<file path="src/rtl/float_add_arbiter.sv">
// Two-requester round-robin front end for the shared 8-bit mini-float adder.
// One operand pair is latched per operation. The sum is registered and held
// on a valid/ready result port, tagged with the requester that owns it.
module float_add_arbiter #(
    parameter int CNT_W = 8
) (
    input  logic             clk,
    input  logic             rst_n,
    input  logic             req0,
    input  logic [7:0]       a0,
    input  logic [7:0]       b0,
    output logic             ack0,
    input  logic             req1,
    input  logic [7:0]       a1,
    input  logic [7:0]       b1,
    output logic             ack1,
    output logic             res_valid,
    output logic [7:0]       res_data,
    output logic             res_id,
    input  logic             res_ready,
    output logic             busy,
    output logic [CNT_W-1:0] op_count
);

    typedef enum logic [1:0] {IDLE, CALC, HOLD} state_t;

    state_t           state_reg, state_next;
    logic [7:0]       op_a_reg, op_a_next;
    logic [7:0]       op_b_reg, op_b_next;
    logic             gnt_id_reg, gnt_id_next;
    logic             last_grant_reg, last_grant_next;
    logic [7:0]       res_data_reg, res_data_next;
    logic             res_id_reg, res_id_next;
    logic             res_valid_reg, res_valid_next;
    logic             ack0_reg, ack0_next;
    logic             ack1_reg, ack1_next;
    logic [CNT_W-1:0] op_count_reg, op_count_next;

    // Shared adder datapath: operates on the latched operand registers.
    logic [7:0] big_op, small_op;
    logic [2:0] exp_diff;
    logic [5:0] man_sum;
    logic [7:0] add_sum;
    logic       grant_pick;

    // Mini-float add: align the smaller mantissa, add, saturate only at exp 7.
    // The carry out of the mantissa is dropped at lower exponents (no renormalise).
    always_comb begin
        if (op_a_reg >= op_b_reg) begin
            big_op   = op_a_reg;
            small_op = op_b_reg;
        end else begin
            big_op   = op_b_reg;
            small_op = op_a_reg;
        end
        exp_diff = big_op[7:5] - small_op[7:5];
        man_sum  = {1'b0, big_op[4:0]} + ({1'b0, small_op[4:0]} >> exp_diff);
        if (big_op[7:5] == 3'd7 && man_sum[5]) begin
            add_sum = 8'hFF;
        end else begin
            add_sum = {big_op[7:5], man_sum[4:0]};
        end
    end

    // Next-state and register-update logic; acks default low so they pulse once.
    always_comb begin
        state_next      = state_reg;
        op_a_next       = op_a_reg;
        op_b_next       = op_b_reg;
        gnt_id_next     = gnt_id_reg;
        last_grant_next = last_grant_reg;
        res_data_next   = res_data_reg;
        res_id_next     = res_id_reg;
        res_valid_next  = res_valid_reg;
        ack0_next       = 1'b0;
        ack1_next       = 1'b0;
        op_count_next   = op_count_reg;
        grant_pick      = 1'b0;
        case (state_reg)
            IDLE: begin
                if (req0 || req1) begin
                    // On a tie the requester that was not served last wins.
                    grant_pick  = (req0 && req1) ? ~last_grant_reg : req1;
                    op_a_next   = grant_pick ? a1 : a0;
                    op_b_next   = grant_pick ? b1 : b0;
                    gnt_id_next = grant_pick;
                    state_next  = CALC;
                end
            end
            CALC: begin
                res_data_next  = add_sum;
                res_id_next    = gnt_id_reg;
                res_valid_next = 1'b1;
                ack0_next      = ~gnt_id_reg;
                ack1_next      = gnt_id_reg;
                state_next     = HOLD;
            end
            HOLD: begin
                if (res_valid_reg && res_ready) begin
                    res_valid_next  = 1'b0;
                    op_count_next   = op_count_reg + CNT_W'(1);
                    last_grant_next = gnt_id_reg;
                    state_next      = IDLE;
                end
            end
            default: state_next = IDLE;
        endcase
    end

    // State and datapath registers; reset discards any in-flight operation.
    always_ff @(posedge clk or negedge rst_n) begin
        if (!rst_n) begin
            state_reg      <= IDLE;
            op_a_reg       <= 8'h00;
            op_b_reg       <= 8'h00;
            gnt_id_reg     <= 1'b0;
            last_grant_reg <= 1'b1;
            res_data_reg   <= 8'h00;
            res_id_reg     <= 1'b0;
            res_valid_reg  <= 1'b0;
            ack0_reg       <= 1'b0;
            ack1_reg       <= 1'b0;
            op_count_reg   <= '0;
        end else begin
            state_reg      <= state_next;
            op_a_reg       <= op_a_next;
            op_b_reg       <= op_b_next;
            gnt_id_reg     <= gnt_id_next;
            last_grant_reg <= last_grant_next;
            res_data_reg   <= res_data_next;
            res_id_reg     <= res_id_next;
            res_valid_reg  <= res_valid_next;
            ack0_reg       <= ack0_next;
            ack1_reg       <= ack1_next;
            op_count_reg   <= op_count_next;
        end
    end

    assign ack0      = ack0_reg;
    assign ack1      = ack1_reg;
    assign res_valid = res_valid_reg;
    assign res_data  = res_data_reg;
    assign res_id    = res_id_reg;
    assign op_count  = op_count_reg;
    assign busy      = (state_reg != IDLE);

endmodule
</file>
<file path="config.mk">
export PLATFORM = ihp-sg13g2
export DESIGN_NAME = float_add_arbiter
export DESIGN_NICKNAME = d
export VERILOG_FILES = /design/src/rtl/float_add_arbiter.sv
export SDC_FILE = /design/constraint.sdc
export NUM_CORES = 1
export LEC_CHECK = 0
export BUFFER_PORTS_ARGS = -buffer_cell sg13g2_buf_2
export CORE_MARGIN = 35
export CORE_UTILIZATION = 50
export CTS_CLUSTER_SIZE = 4
export DETAILED_ROUTE_END_ITERATION = 8
export GPL_TIMING_DRIVEN = 0
export PLACE_DENSITY = 0.74
export SYNTH_ARGS = -nofsm -noshare
export SYNTH_HDL_FRONTEND = slang
export SYNTH_SLANG_ARGS = --single-unit
</file>
<file path="constraint.sdc">
create_clock -name clk -period 2.6 [get_ports clk]
set_clock_uncertainty 0.2 [all_clocks]
set_input_delay 0 -clock clk [delete_from_list [all_inputs] [get_ports clk]]
set_output_delay 0 -clock clk [all_outputs]
set_load 0.01 [all_outputs]
</file>
==> Yosys cells after proc, flatten, opt, wreduce, memory -nomap -nowiden <==
Index checks and enable logic that the tools add are counted.
{ "totals": {"in_bits": 37, "ff_bits": 40, "out_inout_bits": 21, "wordCells": 47} }
{ "op_classes": {"n_reduce_logical": 11, "n_shift": 1, "n_addsub": 3, "bitwise_logic": 2, "magnitude_cmp": 1, "eq_ne": 5, "n_mux": 13} }
{ "ops": {"columns": ["operator", "n"], "rows": [
  ["$mux 8", 5],
  ["$add 8x1->8 const B", 1],
  ["$ge 8x8->1", 1],
  ["$reduce_and 2->1", 4],
  ["$add 5x6->6", 1],
  ["$pmux 2 s3", 1],
  ["$shr 5x3->6", 1],
  ["$mux 1", 4],
  ["$mux 2", 2],
  ["$ne 2x2->1 const B", 2],
  ["$reduce_bool 2->1", 2],
  ["$eq 3x3->1 const B", 1],
  ["$logic_and 1x1->1", 3],
  ["$sub 3x3->3", 1],
  ["$eq 2x1->1 const B", 1],
  ["$eq 2x2->1 const B", 1],
  ["$logic_not 2->1", 1],
  ["$not 1->1", 2],
  ["$pmux 1 s2", 1],
  ["$logic_or 1x1->1", 1]
]} }

==> Logic depth before layout (Yosys ltp) <==
Gate-level depths: netlist (run 1).
{ "depth": {"depth_word": 7, "mapped_depth": 13} }

==> Least setup slack after synthesis (run 1) <==
No wires, ideal clock.
{ "synth_path": {"kind": "flip-flop to flip-flop", "start": "register op_b_reg[6]", "end": "register res_data_reg[4], in the netlist res_data[4]", "path_stages_with_launch": 13, "required_time_ns": 2.262, "setup_ns": 0.138, "arrival_time_ns": 1.938, "path_slack_ns": 0.324, "path_buffers": 2, "cell_sequence": "dfrbpq_1 nand2b_2 a221oi_1 or2_2 o21ai_1 buf_4 buf_2 a221oi_1 a22oi_1 a221oi_1 o21ai_1 mux2_1 a221oi_1"} }
{ "synth_via": {"elab_chain_len": 7, "word_cells_on_any_way": 9} }
{ "synth_rtl": {"columns": ["element", "line", "source"], "rows": [
  ["from (decl)", "29", "logic [7:0] op_b_reg, op_b_next;"],
  ["from (signal assigned)", "127", "op_b_reg <= op_b_next;"],
  ["$ge 8x8->1", "49", "if (op_a_reg >= op_b_reg) begin"],
  ["$mux 8", "49", null],
  ["$sub 3x3->3", "56", "exp_diff = big_op[7:5] - small_op[7:5];"],
  ["$shr 5x3->6", "57", "man_sum = {1'b0, big_op[4:0]} + ({1'b0, small_op[4:0]} >> exp_diff);"],
  ["$add 5x6->6", "57", null],
  ["$logic_and 1x1->1", "58", "if (big_op[7:5] == 3'd7 && man_sum[5]) begin"],
  ["$mux 8 *", "58", null],
  ["to (signal assigned)", "130", "res_data_reg <= res_data_next;"],
  ["to (decl)", "32", "logic [7:0] res_data_reg, res_data_next;"]
]} }
Mark *: on every way between the ends. The rest lies on a longest branch, timed or not.
A chain may end at the register's enable or synchronous reset.

==> Worst setup path after layout (run 1) <==
{ "layout_path": {"start": "register op_b_reg[5]", "end": "register res_data_reg[4], in the netlist res_data[4]"} }
The elaborated chain is that of the path after synthesis.

==> flow_metrics.py, run 1 <==
metrics = {
    "synthesis": {
        "synth_xor_area_frac": 0.0435,
        "yosysSeqAreaShare": 0.420,
        "yosys_warnings": 1,
        "post_synth.cell_area_avg_um2": 16.1,
        "synth_ff_type": "dfrbpq_1",
        "synth_mux_area_frac": 0.151,
        "syn-num-nets": 327,
        "synth_compound_area_frac": 0.133,
        "synth-seq-cells": 40,
        "synth_comb_area_leader": "simple AND/OR/NAND/NOR gates",
        "syn_inst": 290,
        "synth_cell_types": 32,
        "synth-simple-area-share": 0.217,
        "syn_area_mm2": 0.00467,
    },
    "run": {
        "drv_cap": 0,
    },
    "min_path": {
        "whs_path_depth": 7,
        "min_from": "req0",
        "hp-class": "in2reg",
    },
    "global_routing": {
        "grt_antenna_before_repair": 0,
        "grt_pass1_wl_mm": 16.2,
        "grt_usage": 0.0504,
        "first_global_vias": 2421,
        "globalRoute.totalOverflow": 0,
        "grt_max_degree": 9,
    },
    "clock_network": {
        "cts_made_buffers": 9,
        "clockRootBuffer": "buf_4",
        "clockBufferDepth": 2,
        "cts_tree": "built",
        "clock_sinks": 40,
        "worstSkewPairLatency_ns": 0.23,
        "htreeDepth": 3,
        "path_clk_slew_ns": 0.04,
    },
    "routing": {
        "postRouteAntennaNets": 0,
        "drcViolationCount": 0,
        "via_count": 2515,
        "first_iter_violations": 198,
        "drt_first_pass_iters": 4,
        "routed_via_density": 6.02,
        "drt-total-wl_mm": 10.8,
        "wl_per_cell_um": 25.8,
    },
    "sta": {
        "hold_viol_final": 0,
        "rsz0062_at_grt": "false",
        "slew_violations": 0,
        "finalCritPeriodShare": 0.963,
        "fanout_violations": 0,
        "period_minus_slack_ns": 2.50,
        "tightest_slew_ns": 0.368,
        "max-slew-margin-rel": 0.853,
        "fmax_mhz": 399,
        "setup_violations": 0,
    },
    "worst_setup_path": {
        "crit_path_start_kind": "flop",
        "end_kind": "flop",
        "crit_path_start": "op_b_reg[5]$_DFFE_PN0P_",
        "rr_startpoint": "op_b_reg[5]$_DFFE_PN0P_",
        "crit_type": "reg2reg",
        "reg2regPathDepth": 14,
        "critPathArrivalTime_ns": 2.39,
        "cp_max_fo": 8,
        "critPathRequiredTime_ns": 2.49,
    },
    "die": {
        "boundaryPins": 58,
        "coreArea_mm2": 0.00875,
        "start_util": 0.533,
        "taps": 0,
        "rows": 24,
        "die_h_um": 167,
        "die-area_mm2": 0.0278,
        "fp.dieW_um": 167,
    },
    "cells_and_area": {
        "multi_input_area_mm2": 0.00254,
        "finalNonFillerCells": 418,
        "area_delta_synth_final_pct": 31.1,
        "drive_gt1_frac": 0.211,
        "fillers": 409,
        "seqCellArea_mm2": 0.00197,
        "final_nets": 457,
        "num_antenna_cells": 0,
    },
    "place": {
        "numPortBuffers": 57,
        "dpl.cell_count": 362,
        "gp_congestion": 0.526,
        "place_hpwl_mm": 8.09,
    },
    "outcome": {
        "status": "complete, no violations",
    },
}
## repair_timing
action / in CTS / in global routing
gates resized for setup: 2 / 8
setup buffers: 5 / 6
pin swaps: 3 / 8
setup endpoints to repair: 5 / 5
hold endpoints to repair: 23 / 0
hold buffers: 36 / 0
## worst max-delay path: stages (launching register included)
cell      delay, ns
dfrbpq_2       0.24
nor2b_2        0.18
a221oi_1       0.13
or2_2          0.18
o21ai_1        0.06
buf_4          0.14
buf_4          0.13
mux4_1         0.24
a21o_1         0.17
a22oi_1        0.09
a221oi_1       0.09
buf_2          0.12
o21ai_1        0.14
mux2_1         0.20
a221oi_1       0.07
## Yosys cell counts (all sizes together) (9+ instances only)
master | number | share of area
inv | 16 | 0.019
mux2 | 32 | 0.13
nand2 | 31 | 0.048
a21oi | 10 | 0.019
dfrbpq | 40 | 0.42
nor2 | 22 | 0.034
nor2b | 9 | 0.019
nand2b | 15 | 0.030
xnor2 | 10 | 0.031
o21ai | 31 | 0.060
buf | 9 | 0.017
## area by class of cell
type | count | area share
clock buffer | 9 | 0.0213
sequential | 40 | 0.322
buffer | 9 | 0.0133
timing repair buffer | 119 | 0.214
multi-input combinational | 225 | 0.415
inverter | 16 | 0.0142
## final timing paths
check | endpoint | slack, ns
setup / recovery | res_data[4]$_DFFE_PN0P_ | 0.1
hold / removal | op_b_reg[2]$_DFFE_PN0P_ | 0.02
setup reg to reg | res_data[4]$_DFFE_PN0P_ | 0.1
hold reg to reg | op_count[7]$_DFFE_PN0P_ | 0.08
max in group asynchronous | op_a_reg[0]$_DFFE_PN0P_ | 1.75
min in group asynchronous | res_id$_DFFE_PN0P_ | 0.06
## per-stage QoR
| step | instance area, µm² | utilization | setup WS [ns] | hold slack, ns | setup TNS [ns] |
|---|---|---|---|---|---|
| final | 6120 | 0.699 | 0.0951 | 0.0174 | 0 |
| after global routing | 6120 | 0.699 | 0.00215 | 0.0372 | 0 |
| after CTS | 6050 | 0.692 | 0.0344 | 0.0125 | 0 |
| after detailed placement | 5290 | 0.605 | -0.370 | 0.0356 | -1.83 |
| after global placement | 5190 | 0.592 | 0.000816 | 0.0330 | 0 |
| after floorplan | 4670 | - | 0.324 | -0.103 | 0 |
## cells in the final DEF (no fill, tap or decap), types with 6 or more instances in the layout
master,instances
xnor2_1,10
mux2_1,27
buf_2,60
buf_1,28
buf_4,13
and2_1,6
a21oi_1,10
o21ai_1,31
nand2_1,31
a221oi_1,8
a21o_1,7
inv_1,16
dfrbpq_1,35
dlygate4sd3_1,36
nand3_1,8
nor2b_1,7
nor2_1,22
nand2b_1,14
## cells by family after synthesis
| kind of cell | count (synthesis) |
|---|---|
| muxes | 35 |
| xor gates and xnor gates | 14 |
| AOI/OAI and AO/OA | 60 |
| and+or+nand+nor | 116 |
| DFF | 40 |
| buffers and inverters | 25 |
## routing by layer
layer   track usage  vias to the layer above  routed length [µm]
Metal1            -                     1305                   -
Metal2        0.122                     1087                5380
Metal3       0.0824                      123                4740
Metal4      0.00125                        0                 677
Metal5            0                        -                   0
Power of run 1 is left out: the tool's default activity adds up to more than one toggle a clock period on the data nets, which glitch-free logic cannot reach.
==> run 2: changes to the inputs <==
==> constraint.sdc (replaced) <==
create_clock -name clk -period 2.6 [get_ports clk]
set_clock_uncertainty 0.2 [all_clocks]
set_input_delay 0.26 -clock clk [delete_from_list [all_inputs] [get_ports clk]]
set_output_delay 0.26 -clock clk [all_outputs]
set_load 0.01 [all_outputs]
==> run 2 against run 1 <==
First-iteration DRC count down 35%. Sequential share of layout area up 3.4 points. Register-to-register slack about the same. Die area unchanged. Wire length down 6.7%. Critical path depth unchanged. Largest cell class unchanged. Highest routed layer is now Metal5.
==> flow_metrics.py, run 2 (synthesis results as in run 1) <==
metrics = {
    "die": {
        "rows": 24,
        "die_h_um": 167,
        "die-area_mm2": 0.0278,
        "fp.dieW_um": 167,
        "start_util": 0.533,
        "taps": 0,
        "boundaryPins": 58,
        "coreArea_mm2": 0.00875,
    },
    "outcome": {
        "status": "complete, no violations",
    },
    "worst_setup_path": {
        "crit_path_start_kind": "flop",
        "critPathRequiredTime_ns": 2.49,
        "cp_max_fo": 8,
        "critPathArrivalTime_ns": 2.38,
        "path_cells": "nor2b_2 > a221oi_1 > or2_2 > o21ai_1 > buf_4 > buf_4 > mux4_1 > a21o_1 > a22oi_1 > a221oi_1 > buf_2 > o21ai_1 > mux2_1 > a221oi_1",
        "cpMaxStageDelayCell": "mux4_1",
        "cp_common_cell": "a221oi_1",
        "cp_slowest_stage_delay_ns": 0.24,
        "end_kind": "flop",
        "r2r_slack_ns": 0.11,
        "crit_type": "reg2reg",
    },
    "sta": {
        "rsz0062_at_grt": "false",
        "fanout_violations": 0,
        "fmax_mhz": 401,
        "hold_viol_final": 0,
        "finalCritPeriodShare": 0.960,
        "period_minus_slack_ns": 2.49,
        "tightest_slew_ns": 0.367,
        "setup_violations": 0,
        "hold_ws_ns": 0.0818,
        "slew_violations": 0,
        "max-slew-margin-rel": 0.853,
    },
    "cells_and_area": {
        "drive_gt1_frac": 0.230,
        "final_cell_mix": "buf_2 (60), dfrbpq_1 (35), nand2_1 (31), o21ai_1 (31), buf_1 (28)",
        "num_antenna_cells": 0,
        "final_core_util": 0.632,
        "final_common_cell": "buf_2",
        "final_nets": 421,
        "area_delta_synth_final_pct": 18.5,
    },
    "routing": {
        "via_count": 2375,
        "drt-total-wl_mm": 10.1,
        "routed_via_density": 6.22,
        "postRouteAntennaNets": 0,
        "wl_per_cell_um": 26.4,
        "drt_first_pass_iters": 4,
        "drcViolationCount": 0,
        "first_iter_violations": 128,
    },
    "min_path": {
        "hp-class": "reg2reg",
    },
    "global_routing": {
        "grt_usage": 0.0475,
        "grt_max_degree": 9,
        "globalRoute.totalOverflow": 0,
        "grt_antenna_before_repair": 0,
        "grt_pass1_wl_mm": 15.2,
        "first_global_vias": 2339,
    },
    "clock_network": {
        "cts_made_buffers": 9,
        "cts_tree": "built",
        "clockBufferDepth": 2,
        "worstSkewPairLatency_ns": 0.23,
        "path_clk_slew_ns": 0.04,
        "clock_sinks": 40,
        "holdBufCountCts": 0,
        "clockRootBuffer": "buf_4",
        "htreeDepth": 3,
    },
    "run": {
        "drv_cap": 0,
    },
    "place": {
        "numPortBuffers": 57,
        "gp_congestion": 0.526,
        "place_hpwl_mm": 8.09,
    },
}
[run 2: path summary, 6_finish.rpt]
path                            cells past startpoint                        to                     from
min in group asynchronous                           3  state_reg[1]$_DFFE_PN0P_                    rst_n
worst min register to register                      1   op_count[7]$_DFFE_PN0P_  op_count[7]$_DFFE_PN0P_
max in group asynchronous                           4   op_a_reg[0]$_DFFE_PN0P_                    rst_n
worst max-delay path                               14   res_data[4]$_DFFE_PN0P_  op_b_reg[5]$_DFFE_PN0P_
worst max register to register                     14   res_data[4]$_DFFE_PN0P_  op_b_reg[5]$_DFFE_PN0P_
worst min-delay path                                1   op_count[7]$_DFFE_PN0P_  op_count[7]$_DFFE_PN0P_
[run 2: critical path: cells and delay by family (launching register included)]
kind / cells / cell delay (ns)
AOI/OAI and AO/OA: 7 / 0.74
buffers and inverters: 3 / 0.38
DFF: 1 / 0.23
muxes: 2 / 0.44
and+or+nand+nor: 2 / 0.36
[run 2: layer usage]
layer,track usage,part of all wire,wire length [µm],up-vias
Metal5,0,0.0042,42,-
Metal4,0.00125,0.040,407,6
Metal3,0.0839,0.47,4730,93
Metal2,0.107,0.49,4890,1038
Metal1,-,-,-,1238
[run 2: area by class of cell]
cell class / instances / area, µm²
Fill cell: 468 / 3220
Inverter: 16 / 87.1
Buffer: 9 / 81.6
Multi-Input combinational cell: 225 / 2540
Timing Repair Buffer: 83 / 724
Clock buffer: 9 / 131
Sequential cell: 40 / 1970
[run 2: repair_timing]
item	4_1_cts	5_1_grt
endpoints found under the setup margin	5	5
endpoints found under the hold margin	0	0
setup buffers	5	6
pin swaps	3	8
gates resized for setup	2	8
[run 2: through the flow]
| step | setup slack [ns] | instance area, µm² | setup TNS (ns) | instances |
|---|---|---|---|---|
| 5_1_grt | 0.00214 | 5530 | 0 | 382 |
| 3_5_place_dp | -0.370 | 5290 | -1.83 | 362 |
| 6_report | 0.105 | 5530 | 0 | 382 |
| 4_1_cts | 0.0344 | 5470 | 0 | 376 |
| 3_3_place_gp | 0.000816 | 5190 | 0 | 347 |
| 2_1_floorplan | 0.324 | 4670 | 0 | 290 |
Power of run 2 is left out for the same reason.
==> run 3: changes to the inputs <==
--- a/config.mk
+++ b/config.mk
@@ -7,11 +7,11 @@
 export LEC_CHECK = 0
 export BUFFER_PORTS_ARGS = -buffer_cell sg13g2_buf_2
 export CORE_MARGIN = 35
-export CORE_UTILIZATION = 50
+export CORE_UTILIZATION = 56
 export CTS_CLUSTER_SIZE = 4
 export DETAILED_ROUTE_END_ITERATION = 8
 export GPL_TIMING_DRIVEN = 0
-export PLACE_DENSITY = 0.74
+export PLACE_DENSITY = 0.85
 export SYNTH_ARGS = -nofsm -noshare
 export SYNTH_HDL_FRONTEND = slang
 export SYNTH_SLANG_ARGS = --single-unit
==> constraint.sdc (replaced) <==
create_clock -name clk -period 2.7 [get_ports clk]
set_clock_uncertainty 0.2 [all_clocks]
set_input_delay 0.27 -clock clk [delete_from_list [all_inputs] [get_ports clk]]
set_output_delay 0.27 -clock clk [all_outputs]
set_load 0.01 [all_outputs]
==> run 3 against run 2 <==
Clock-buffer cell count unchanged. Utilization increased by 6.5 points. Largest cell class unchanged. Global-route usage increased by 0.38 points. Wire length about the same. Sequential share of layout area decreased by 0.073 points. Final area decreased by 0.16%. Critical path depth decreased by 1. Register-to-register slack improved by 0.06 ns.
==> flow_metrics.py, run 3 (synthesis results as in run 1) <==
metrics = {
    "routing": {
        "via_count": 2377,
        "drt-total-wl_mm": 10.1,
        "dr_wl_metal3_mm": 4.56,
        "metal2_length_mm": 5.15,
        "drcViolationCount": 0,
        "wl_metal4_um": 346,
        "drt_first_pass_iters": 4,
        "postRouteAntennaNets": 0,
        "first_iter_violations": 150,
        "wl_per_cell_um": 26.3,
        "routed_via_density": 6.21,
    },
    "cells_and_area": {
        "final_cell_mix": "buf_2 (59), dfrbpq_1 (39), buf_1 (31), nand2_1 (31), o21ai_1 (31)",
        "drive_gt1_frac": 0.214,
        "fillers": 383,
        "final_nets": 422,
        "fin_area_mm2": 0.00552,
        "final_common_cell": "buf_2",
        "area_delta_synth_final_pct": 18.3,
        "num_antenna_cells": 0,
        "finalNonFillerCells": 383,
    },
    "die": {
        "rows": 23,
        "boundaryPins": 58,
        "die_h_um": 161,
        "fp.dieW_um": 161,
        "start_util": 0.589,
        "die-area_mm2": 0.0260,
        "taps": 0,
        "coreArea_mm2": 0.00793,
    },
    "clock_network": {
        "cts_tree": "built",
        "cts_made_buffers": 9,
        "clockRootBuffer": "buf_4",
        "htreeDepth": 3,
        "clockBufferDepth": 2,
        "clock_sinks": 40,
        "worstSkewPairLatency_ns": 0.22,
        "path_clk_slew_ns": 0.04,
    },
    "worst_setup_path": {
        "critPathArrivalTime_ns": 2.41,
        "cp_slowest_stage_delay_ns": 0.26,
        "crit_type": "reg2reg",
        "path_cells": "inv_1 > a221oi_1 > a221oi_1 > o21ai_1 > buf_4 > buf_4 > mux4_1 > a21oi_1 > a22oi_1 > a221oi_1 > o21ai_1 > mux2_1 > a221oi_1",
        "timing.critical_path.to": "res_data[4]$_DFFE_PN0P_",
        "cp_max_fo": 8,
        "crit_path_start_kind": "flop",
        "critPathRequiredTime_ns": 2.57,
        "crit_path_start": "op_b_reg[2]$_DFFE_PN0P_",
        "r2r_slack_ns": 0.16,
        "end_kind": "flop",
        "rr_startpoint": "op_b_reg[2]$_DFFE_PN0P_",
        "cpMaxStageDelayCell": "mux4_1",
        "r2r-end": "res_data[4]$_DFFE_PN0P_",
        "reg2regPathDepth": 13,
        "cp_common_cell": "a221oi_1",
    },
    "global_routing": {
        "grt_pass1_wl_mm": 15.1,
        "first_global_vias": 2233,
        "grt_usage": 0.0513,
        "grt_antenna_before_repair": 0,
        "grt_max_degree": 9,
        "globalRoute.totalOverflow": 0,
    },
    "min_path": {
        "whs_path_depth": 1,
        "min_from": "op_count[7]$_DFFE_PN0P_",
        "hp-class": "reg2reg",
    },
    "sta": {
        "timing.setup.tns_ns": 0,
        "hold_viol_final": 0,
        "fmax_mhz": 394,
        "setup_violations": 0,
        "slew_violations": 0,
        "tightest_slew_ns": 0.400,
        "finalCritPeriodShare": 0.939,
        "max-slew-margin-rel": 0.840,
        "period_minus_slack_ns": 2.54,
        "layout_setup_ws_ns": 0.164,
        "fanout_violations": 0,
        "rsz0062_at_grt": "false",
    },
    "run": {
        "drv_cap": 0,
    },
    "place": {
        "post-place-ws_ns": -0.257,
        "gp_congestion": 0.522,
        "dpl.cell_count": 361,
        "dpl_cell_area_mm2": 0.00529,
        "numPortBuffers": 57,
        "place_hpwl_mm": 8.15,
    },
    "outcome": {
        "status": "complete, no violations",
    },
}
[run 3: cell count changes in the layout (fill, tap and decap cells not counted)]
cell	previous run	this run
dfrbpq_1	35	39
buf_1	28	31
dfrbpq_2	5	1
buf_2	60	59
buf_4	13	12
[run 3: per-layer routing]
metal | global-route usage | up-vias | share of wire
Metal2 | 0.126 | 1066 | 0.51
Metal3 | 0.0831 | 72 | 0.45
Metal4 | 0.000508 | 2 | 0.034
Metal5 | 0 | - | 0.0011
Metal1 | - | 1237 | -
[run 3: layout make-up]
cell class                 count  area (µm²)  area share
multi-input combinational    225        2540       0.460
inverter                      16        87.1      0.0158
clock buffer                   9         131      0.0237
buffer                         9        81.6      0.0148
timing repair buffer          84         722       0.131
sequential                    40        1960       0.355
[run 3: worst min path at each step]
stage                                           to
after global placement     op_count[7]$_DFFE_PN0P_
after CTS                 state_reg[1]$_DFFE_PN0P_
final                      op_count[7]$_DFFE_PN0P_
after detailed placement   op_count[7]$_DFFE_PN0P_
after floorplan                     ack0$_DFF_PN0_
after global routing        gnt_id_reg$_DFFE_PN0P_
[run 3: through the flow]
step | utilization | hold WS [ns]
final | 0.697 | 0.0814
after global routing | 0.697 | 0.103
after CTS | 0.686 | 0.0832
after detailed placement | 0.667 | 0.0767
after global placement | 0.654 | 0.0681
after floorplan | - | 0.0568
[run 3: repair_timing]
| action | CTS | global route |
|---|---|---|
| endpoints found under the setup margin | 5 | 5 |
| pin swaps | 2 | 7 |
| setup buffers | 3 | 10 |
| gates resized for setup | 1 | 3 |
| hold buffers | 0 | 0 |
[run 3: worst max-delay path, delay by kind of cell (launching register included)]
kind | cells | cell delay (ns)
compound gates | 8 | 1.20
buf+inv | 3 | 0.36
flops | 1 | 0.22
mux | 2 | 0.42
Power of run 3 is left out for the same reason.
